## src/rtl/control_pkg.sv

```systemverilog
`default_nettype none
// ============================================================================
// Package  : control_pkg
// Brief    : Opcode codes, ALU-op encoding and per-stage control bundles.
// Revision : 1.0 - initial release
// ============================================================================
package control_pkg;

  localparam int c_reg_addr_w = 5;

  // opcode[6:2] major codes; opcode[1:0] must equal c_opc_low
  localparam logic [1:0] c_opc_low    = 2'b11;
  localparam logic [4:0] c_opc_load   = 5'b00000;
  localparam logic [4:0] c_opc_op_imm = 5'b00100;
  localparam logic [4:0] c_opc_auipc  = 5'b00101;
  localparam logic [4:0] c_opc_store  = 5'b01000;
  localparam logic [4:0] c_opc_op     = 5'b01100;
  localparam logic [4:0] c_opc_lui    = 5'b01101;
  localparam logic [4:0] c_opc_branch = 5'b11000;
  localparam logic [4:0] c_opc_jalr   = 5'b11001;
  localparam logic [4:0] c_opc_jal    = 5'b11011;

  typedef enum logic [1:0] {
    ALUOP_FUNCT = 2'b00,
    ALUOP_ADDR  = 2'b10,
    ALUOP_LUI   = 2'b11
  } aluop_t;

  typedef struct packed {
    aluop_t aluop;
    logic   alusrc;
    logic   branch;
    logic   pcread;
  } ex_ctrl_t;

  typedef struct packed {
    logic memwrite;
    logic memread;
  } mem_ctrl_t;

  typedef struct packed {
    logic memtoreg;
    logic regwrite;
    logic addpc;
  } wb_ctrl_t;

endpackage
`default_nettype wire

```

## src/rtl/control_decode.sv

```systemverilog
`default_nettype none
// ============================================================================
// Module   : control_decode
// Brief    : Combinational opcode to {ex, mem, wb} control bundle decoder.
// Revision : 1.0 - initial release
// ============================================================================
module control_decode
  import control_pkg::*;
(
  input  logic [6:0] opcode,
  output ex_ctrl_t   ex_ctrl,
  output mem_ctrl_t  mem_ctrl,
  output wb_ctrl_t   wb_ctrl,
  output logic       illegal,
  output logic       rs1_used,
  output logic       rs2_used
);

  always_comb begin
    ex_ctrl  = '0;
    mem_ctrl = '0;
    wb_ctrl  = '0;
    illegal  = 1'b0;
    rs1_used = 1'b0;
    rs2_used = 1'b0;
    if (opcode[1:0] != c_opc_low) begin
      illegal = 1'b1;
    end else begin
      case (opcode[6:2])
        c_opc_load: begin
          ex_ctrl.aluop    = ALUOP_ADDR;
          ex_ctrl.alusrc   = 1'b1;
          mem_ctrl.memread = 1'b1;
          wb_ctrl.memtoreg = 1'b1;
          wb_ctrl.regwrite = 1'b1;
          rs1_used         = 1'b1;
        end
        c_opc_op_imm: begin
          ex_ctrl.aluop    = ALUOP_FUNCT;
          ex_ctrl.alusrc   = 1'b1;
          wb_ctrl.regwrite = 1'b1;
          rs1_used         = 1'b1;
        end
        c_opc_store: begin
          ex_ctrl.aluop     = ALUOP_ADDR;
          ex_ctrl.alusrc    = 1'b1;
          mem_ctrl.memwrite = 1'b1;
          rs1_used          = 1'b1;
          rs2_used          = 1'b1;
        end
        c_opc_op: begin
          ex_ctrl.aluop    = ALUOP_FUNCT;
          wb_ctrl.regwrite = 1'b1;
          rs1_used         = 1'b1;
          rs2_used         = 1'b1;
        end
        c_opc_branch: begin
          ex_ctrl.aluop  = ALUOP_FUNCT;
          ex_ctrl.branch = 1'b1;
          rs1_used       = 1'b1;
          rs2_used       = 1'b1;
        end
        c_opc_jalr: begin
          ex_ctrl.aluop    = ALUOP_ADDR;
          ex_ctrl.pcread   = 1'b1;
          wb_ctrl.regwrite = 1'b1;
          wb_ctrl.addpc    = 1'b1;
          rs1_used         = 1'b1;
        end
        c_opc_jal: begin
          ex_ctrl.aluop    = ALUOP_ADDR;
          ex_ctrl.pcread   = 1'b1;
          ex_ctrl.alusrc   = 1'b1;
          wb_ctrl.regwrite = 1'b1;
          wb_ctrl.addpc    = 1'b1;
        end
        c_opc_lui: begin
          ex_ctrl.aluop    = ALUOP_LUI;
          ex_ctrl.alusrc   = 1'b1;
          wb_ctrl.regwrite = 1'b1;
        end
        c_opc_auipc: begin
          ex_ctrl.aluop    = ALUOP_FUNCT;
          ex_ctrl.pcread   = 1'b1;
          ex_ctrl.alusrc   = 1'b1;
          wb_ctrl.regwrite = 1'b1;
          wb_ctrl.addpc    = 1'b1;
        end
        default: illegal = 1'b1;
      endcase
    end
  end

endmodule
`default_nettype wire

```

## src/rtl/control_pipe.sv

```systemverilog
`default_nettype none
// ============================================================================
// Module   : control_pipe
// Brief    : ID decode plus EX/MEM/WB control registers with load-use,
//            stall and flush handling.
// Revision : 1.0 - initial release
// ============================================================================
module control_pipe
  import control_pkg::*;
#(
  parameter int REG_ADDR_W   = c_reg_addr_w,
  parameter bit HAZARD_EN    = 1'b1,
  parameter bit RD0_SUPPRESS = 1'b1
) (
  input  logic                  clk,
  input  logic                  rst_n,
  input  logic                  id_valid_i,
  input  logic [6:0]            id_opcode_i,
  input  logic [REG_ADDR_W-1:0] id_rd_i,
  input  logic [REG_ADDR_W-1:0] id_rs1_i,
  input  logic [REG_ADDR_W-1:0] id_rs2_i,
  input  logic                  stall_i,
  input  logic                  flush_i,
  output logic                  id_illegal_o,
  output logic                  hazard_stall_o,
  output logic                  ex_valid_o,
  output logic [1:0]            ex_aluop_o,
  output logic                  ex_alusrc_o,
  output logic                  ex_branch_o,
  output logic                  ex_pcread_o,
  output logic [REG_ADDR_W-1:0] ex_rd_o,
  output logic                  mem_valid_o,
  output logic                  mem_memwrite_o,
  output logic                  mem_memread_o,
  output logic [REG_ADDR_W-1:0] mem_rd_o,
  output logic                  wb_valid_o,
  output logic                  wb_memtoreg_o,
  output logic                  wb_regwrite_o,
  output logic                  wb_addpc_o,
  output logic [REG_ADDR_W-1:0] wb_rd_o
);

  ex_ctrl_t  w_dec_ex;
  mem_ctrl_t w_dec_mem;
  wb_ctrl_t  w_dec_wb;
  wb_ctrl_t  w_id_wb;
  logic      w_dec_illegal;
  logic      w_rs1_used;
  logic      w_rs2_used;
  logic      w_hazard;
  logic      w_accept;

  logic                  r_ex_valid;
  ex_ctrl_t              r_ex_ctrl;
  mem_ctrl_t             r_ex_mem;
  wb_ctrl_t              r_ex_wb;
  logic [REG_ADDR_W-1:0] r_ex_rd;

  logic                  r_mem_valid;
  mem_ctrl_t             r_mem_ctrl;
  wb_ctrl_t              r_mem_wb;
  logic [REG_ADDR_W-1:0] r_mem_rd;

  logic                  r_wb_valid;
  wb_ctrl_t              r_wb_ctrl;
  logic [REG_ADDR_W-1:0] r_wb_rd;

  control_decode u_decode (
    .opcode   (id_opcode_i),
    .ex_ctrl  (w_dec_ex),
    .mem_ctrl (w_dec_mem),
    .wb_ctrl  (w_dec_wb),
    .illegal  (w_dec_illegal),
    .rs1_used (w_rs1_used),
    .rs2_used (w_rs2_used)
  );

  // Writes to x0 are architecturally discarded; drop them at the source
  always_comb begin
    w_id_wb = w_dec_wb;
    if (RD0_SUPPRESS && (id_rd_i == '0)) begin
      w_id_wb.regwrite = 1'b0;
    end
  end

  generate
    if (HAZARD_EN) begin : g_hazard
      logic w_rs1_hit;
      logic w_rs2_hit;
      assign w_rs1_hit = w_rs1_used && (r_ex_rd == id_rs1_i);
      assign w_rs2_hit = w_rs2_used && (r_ex_rd == id_rs2_i);
      assign w_hazard  = id_valid_i && r_ex_valid && r_ex_mem.memread &&
                         (r_ex_rd != '0) && (w_rs1_hit || w_rs2_hit);
    end else begin : g_no_hazard
      assign w_hazard = 1'b0;
    end
  endgenerate

  assign w_accept       = id_valid_i && !w_dec_illegal && !flush_i && !w_hazard;
  assign id_illegal_o   = id_valid_i && w_dec_illegal;
  assign hazard_stall_o = w_hazard;

  // Stall freezes everything; otherwise MEM/WB always advance and EX either
  // takes the ID instruction or a bubble (flush, hazard, illegal, empty).
  always_ff @(posedge clk or negedge rst_n) begin
    if (!rst_n) begin
      r_ex_valid  <= 1'b0;
      r_ex_ctrl   <= '0;
      r_ex_mem    <= '0;
      r_ex_wb     <= '0;
      r_ex_rd     <= '0;
      r_mem_valid <= 1'b0;
      r_mem_ctrl  <= '0;
      r_mem_wb    <= '0;
      r_mem_rd    <= '0;
      r_wb_valid  <= 1'b0;
      r_wb_ctrl   <= '0;
      r_wb_rd     <= '0;
    end else if (!stall_i) begin
      r_mem_valid <= r_ex_valid;
      r_mem_ctrl  <= r_ex_mem;
      r_mem_wb    <= r_ex_wb;
      r_mem_rd    <= r_ex_rd;
      r_wb_valid  <= r_mem_valid;
      r_wb_ctrl   <= r_mem_wb;
      r_wb_rd     <= r_mem_rd;
      if (w_accept) begin
        r_ex_valid <= 1'b1;
        r_ex_ctrl  <= w_dec_ex;
        r_ex_mem   <= w_dec_mem;
        r_ex_wb    <= w_id_wb;
        r_ex_rd    <= id_rd_i;
      end else begin
        r_ex_valid <= 1'b0;
        r_ex_ctrl  <= '0;
        r_ex_mem   <= '0;
        r_ex_wb    <= '0;
        r_ex_rd    <= '0;
      end
    end
  end

  assign ex_valid_o     = r_ex_valid;
  assign ex_aluop_o     = r_ex_valid ? r_ex_ctrl.aluop : 2'b00;
  assign ex_alusrc_o    = r_ex_valid && r_ex_ctrl.alusrc;
  assign ex_branch_o    = r_ex_valid && r_ex_ctrl.branch;
  assign ex_pcread_o    = r_ex_valid && r_ex_ctrl.pcread;
  assign ex_rd_o        = {REG_ADDR_W{r_ex_valid}} & r_ex_rd;

  assign mem_valid_o    = r_mem_valid;
  assign mem_memwrite_o = r_mem_valid && r_mem_ctrl.memwrite;
  assign mem_memread_o  = r_mem_valid && r_mem_ctrl.memread;
  assign mem_rd_o       = {REG_ADDR_W{r_mem_valid}} & r_mem_rd;

  assign wb_valid_o     = r_wb_valid;
  assign wb_memtoreg_o  = r_wb_valid && r_wb_ctrl.memtoreg;
  assign wb_regwrite_o  = r_wb_valid && r_wb_ctrl.regwrite;
  assign wb_addpc_o     = r_wb_valid && r_wb_ctrl.addpc;
  assign wb_rd_o        = {REG_ADDR_W{r_wb_valid}} & r_wb_rd;

endmodule
`default_nettype wire

```

## config.mk

```make
export PLATFORM = ihp-sg13g2
export DESIGN_NAME = control_pipe
export DESIGN_NICKNAME = d
export VERILOG_FILES = /design/src/rtl/control_pkg.sv /design/src/rtl/control_decode.sv /design/src/rtl/control_pipe.sv
export SDC_FILE = /design/constraint.sdc
export NUM_CORES = 1
export LEC_CHECK = 0
export BUFFER_PORTS_ARGS = -buffer_cell sg13g2_buf_2
export CAP_MARGIN = 5
export CORE_UTILIZATION = 50
export DETAILED_ROUTE_END_ITERATION = 8
export GPL_ROUTABILITY_DRIVEN = 0
export PLACE_DENSITY_LB_ADDON = 0.05
export SYNTH_ARGS = -nofsm -noshare
export SYNTH_HDL_FRONTEND = slang
export SYNTH_SLANG_ARGS = --single-unit
```

## constraint.sdc

```tcl
create_clock -name clk -period 2.72 [get_ports clk]
set_clock_uncertainty 0.15 [all_clocks]
set_input_delay 0.272 -clock clk [delete_from_list [all_inputs] [get_ports clk]]
set_output_delay 0.272 -clock clk [all_outputs]
set_load 0.005 [all_outputs]
```

==> summary.md <==
| Metric | Value |
|---|---|
| Biggest area contributors in the synthesized netlist | `sg13g2_dfrbpq_1, sg13g2_mux2_1, sg13g2_and2_1, sg13g2_o21ai_1, sg13g2_nand2_1` |
| Total routed wirelength | `6497 um` |
| Die X | `115.5 um` |
| Slew Viols, Final | `0` |
| Setup slack of the most critical reg-to-reg path | `0.94 ns` |
| Number of warnings reported in the yosys synthesis log | `1` |
| Leakage component of the power | `153.5 nW` |
| Initial core utilization | `0.5347` |
| CP Capture Point | `hazard_stall_o` |
| Antenna violation net count after detailed routing | `0` |
| Chip Height | `115.5 um` |
| Detailed-routing iteration count for the pre-antenna-repair pass | `4` |
| Arrival @ worst endpoint | `1.55 ns` |
| Buffer levels on the longest clock path | `2` |
| Via count | `1536` |
| Transition at the pin with the smallest max-transition slack | `0.5375 ns` |
| Source of the critical timing path | `r_ex_rd[0]` |
| Outcome | `completed` |
| Clock Sink Count | `33` |
| Commonest non-fill, non-tap cells in the layout | `sg13g2_buf_2, sg13g2_dfrbpq_1, sg13g2_and2_1, sg13g2_o21ai_1, sg13g2_mux2_1` |
| Reg-to-reg endpoint | `r_ex_mem[0]` |
| Wire length per cell | `24.70 um` |
| Number of buffers added for setup after CTS | `0` |
| Remaining routing DRC violations | `0` |
| # resized after CTS | `0` |
| Clk Tree Root Cell | `sg13g2_buf_4` |
| Areal power density over the cells | `249.6 nW/um^2` |
| Synth cell types | `27` |
| Data required time of the worst path | `2.30 ns` |
| Setup total negative slack | `0 ns` |
| Clock transition at the registers of the reported paths | `0.04 ns` |
| Fraction of the yosys area taken by sequential cells | `0.4989` |
| Hold/Removal Path Class | `in2reg` |
| Antenna Cells | `0` |
| First-pass GRT wire length | `10300 um` |
| Number of cells traversed by the worst register-to-register path | `6` |
| Prevailing post-synth register cell | `sg13g2_dfrbpq_1` |
| Final Setup Violations | `0` |
| Insertion delay to the later sink of the worst-skew pair | `0.22 ns` |
| First DRT Iteration DRCs | `58` |
| Largest incremental delay on the critical path | `0.49 ns` |
| Cell with the largest stage delay on the worst path | `sg13g2_a221oi_1` |
| Core area | `6060 um^2` |
| Hold violation total from the final report | `0` |
| Routed vias/inst | `5.840` |
| Share of the synthesized area in the top cell type | `0.4989` |
| Critical Path Sink Type | `output pin` |
| Synthesis-stage register bit count | `33` |
| CTS tree | `done` |
| Cell area after technology mapping | `3241 um^2` |
| Layout area overhead | `20.88%` |
| Area of the die | `13340 um^2` |
| RSZ-0062 raised after global routing | `false` |
| Critical R2R Launch | `r_ex_rd[0]` |
| Number of rows in the core area | `20` |
| Startpoint of the tightest hold check path | `id_rd_i[3]` |
| Number of global-route vias before repair | `1565` |
| Share of the cycle needed by the critical path after routing | `0.7235` |
| Post-synthesis cell count | `185` |
| Initial antenna violation count | `0` |
| Number of max-fanout violations in the final report | `0` |
| Fmax achieved | `0.5082 GHz` |
| Critical path class | `reg2out` |
| Syn nets | `212` |
| Pin count of the biggest net entering global routing | `9` |
| GRT Total Usage | `0.06907` |
| Number of hold buffers added after CTS | `0` |
| Worst-case vdd ir drop | `2886 uV` |
| Remaining Overflow, GRT | `0` |
| Crit path max fanout | `7` |
| Worst slew margin relative to its limit | `0.7856` |
| Smallest hold slack | `0.08322 ns` |
| TritonCTS buffer count | `9` |
| Layout cell share with drive strength beyond 1 | `0.2586` |
| Logic depth of the worst setup path including buffers | `5` |
| Critical path launch point type | `flip-flop` |
| Largest area contributor in the netlist | `sg13g2_dfrbpq_1` |
| Cell Chain, Critical Path | `xor2_1 > nor4_2 > nand4_1 > a221oi_1 > buf_2` |
| Estimated wirelength of the detail-placed design | `5165 um` |
| Leading cell type in the layout, fill and taps excluded | `sg13g2_buf_2` |
| Max-cap viol count | `0` |
| Tapcells inserted | `0` |
| Count of nets after finishing | `285` |
| H-tree levels | `3` |
| Clock period minus worst slack | `1.968 ns` |
| Buffering stage count on the worst path with inverters included | `1` |
| Cell family with the largest share of critical-path delay | `compound AO/OA/AOI/OAI gates` |
| Quantity of I/O buffers inserted on ports | `56` |
| Syn avg cell area | `17.52 um^2` |
| Boundary Pins | `57` |
where the power goes:
| part | internal (mW) | switching [mW] |
|---|---|---|
| clock | 0.129 | 0.124 |
| sequential | 0.660 | 0.00245 |
| combinational | 0.0294 | 0.0335 |
stage by stage:
| step | cells | area, um^2 | utilization | worst slack, ns | power, mW |
|---|---|---|---|---|---|
| after global placement | 247 | 3749 | 0.6186 | 0.8854 | 0.7308 |
| after floorplan | 185 | 3241 | - | 1.270 | 0.7038 |
| after global routing | 263 | 3917 | 0.6464 | 0.6100 | 1.009 |
| after CTS | 263 | 3917 | 0.6464 | 0.7511 | 0.9810 |
| final | 263 | 3917 | 0.6464 | 0.7521 | 0.9779 |
| after detailed placement | 247 | 3749 | 0.6186 | 0.7782 | 0.7329 |
per-layer routing:
| metal | GRT usage | part of all wire | up-vias | wire, um |
|---|---|---|---|---|
| Metal1 | - | - | 812 | - |
| Metal5 | 0 | 0 | - | 0 |
| Metal3 | 0.1032 | 0.44 | 33 | 2878 |
| Metal2 | 0.1835 | 0.54 | 691 | 3498 |
| Metal4 | 0 | 0.018 | 0 | 120 |
worst min-delay path: cells and delay by family:
kind	cells	cell delay (ns)
compound gates	1	0.05
buf+inv	1	0.06
simple gates	1	0.04
synthesized netlist by cell type (all sizes together), types with 4 or more instances:
library cell	instances
dfrbpq	33
o21ai	19
nand3	13
buf	11
nand4	6
xor2	6
and2	26
xnor2	4
mux2	19
nand2b	6
nor2	6
nand2	17
cells by family after synthesis:
kind of cell	Yosys count	synth area share
AOI/OAI and AO/OA	24	0.06999
xor gates and xnor gates	10	0.04479
buffers and inverters	14	0.04311
DFF	33	0.4989
muxes	19	0.1069
and+or+nand+nor	85	0.2363
state kept, by name, summed over array words and instances, names as in the netlist:
name and flops:
r_ex_ctrl 5, r_ex_rd 5, r_mem_rd 5, r_wb_rd 5, r_wb_ctrl 3, r_ex_mem 2
r_mem_ctrl 2, r_mem_wb 2, ex_valid_o 1, mem_valid_o 1, r_ex_wb 1, wb_valid_o 1
worst min path at each step:
| stage | slack [ns] | cells past startpoint | end |
|---|---|---|---|
| floorplan | 0.11 | 2 | r_ex_ctrl[3] |
| global placement | 0.12 | 2 | r_ex_ctrl[2] |
| detailed placement | 0.13 | 2 | r_ex_ctrl[3] |
| CTS | 0.08 | 1 | r_ex_rd[2] |
| global route | 0.07 | 1 | r_ex_rd[3] |
| finish | 0.08 | 3 | r_ex_rd[3] |
final cells by class:
cell class	count	area, um^2
multi-input cells	138	1484
fillers	322	2143
repair buffers	73	631.4
clock inverters	7	38.10
flip-flops and latches	33	1617
inverters	3	16.33
clock buffers	9	130.6
No activity file was read; power rests on OpenSTA's default activity.
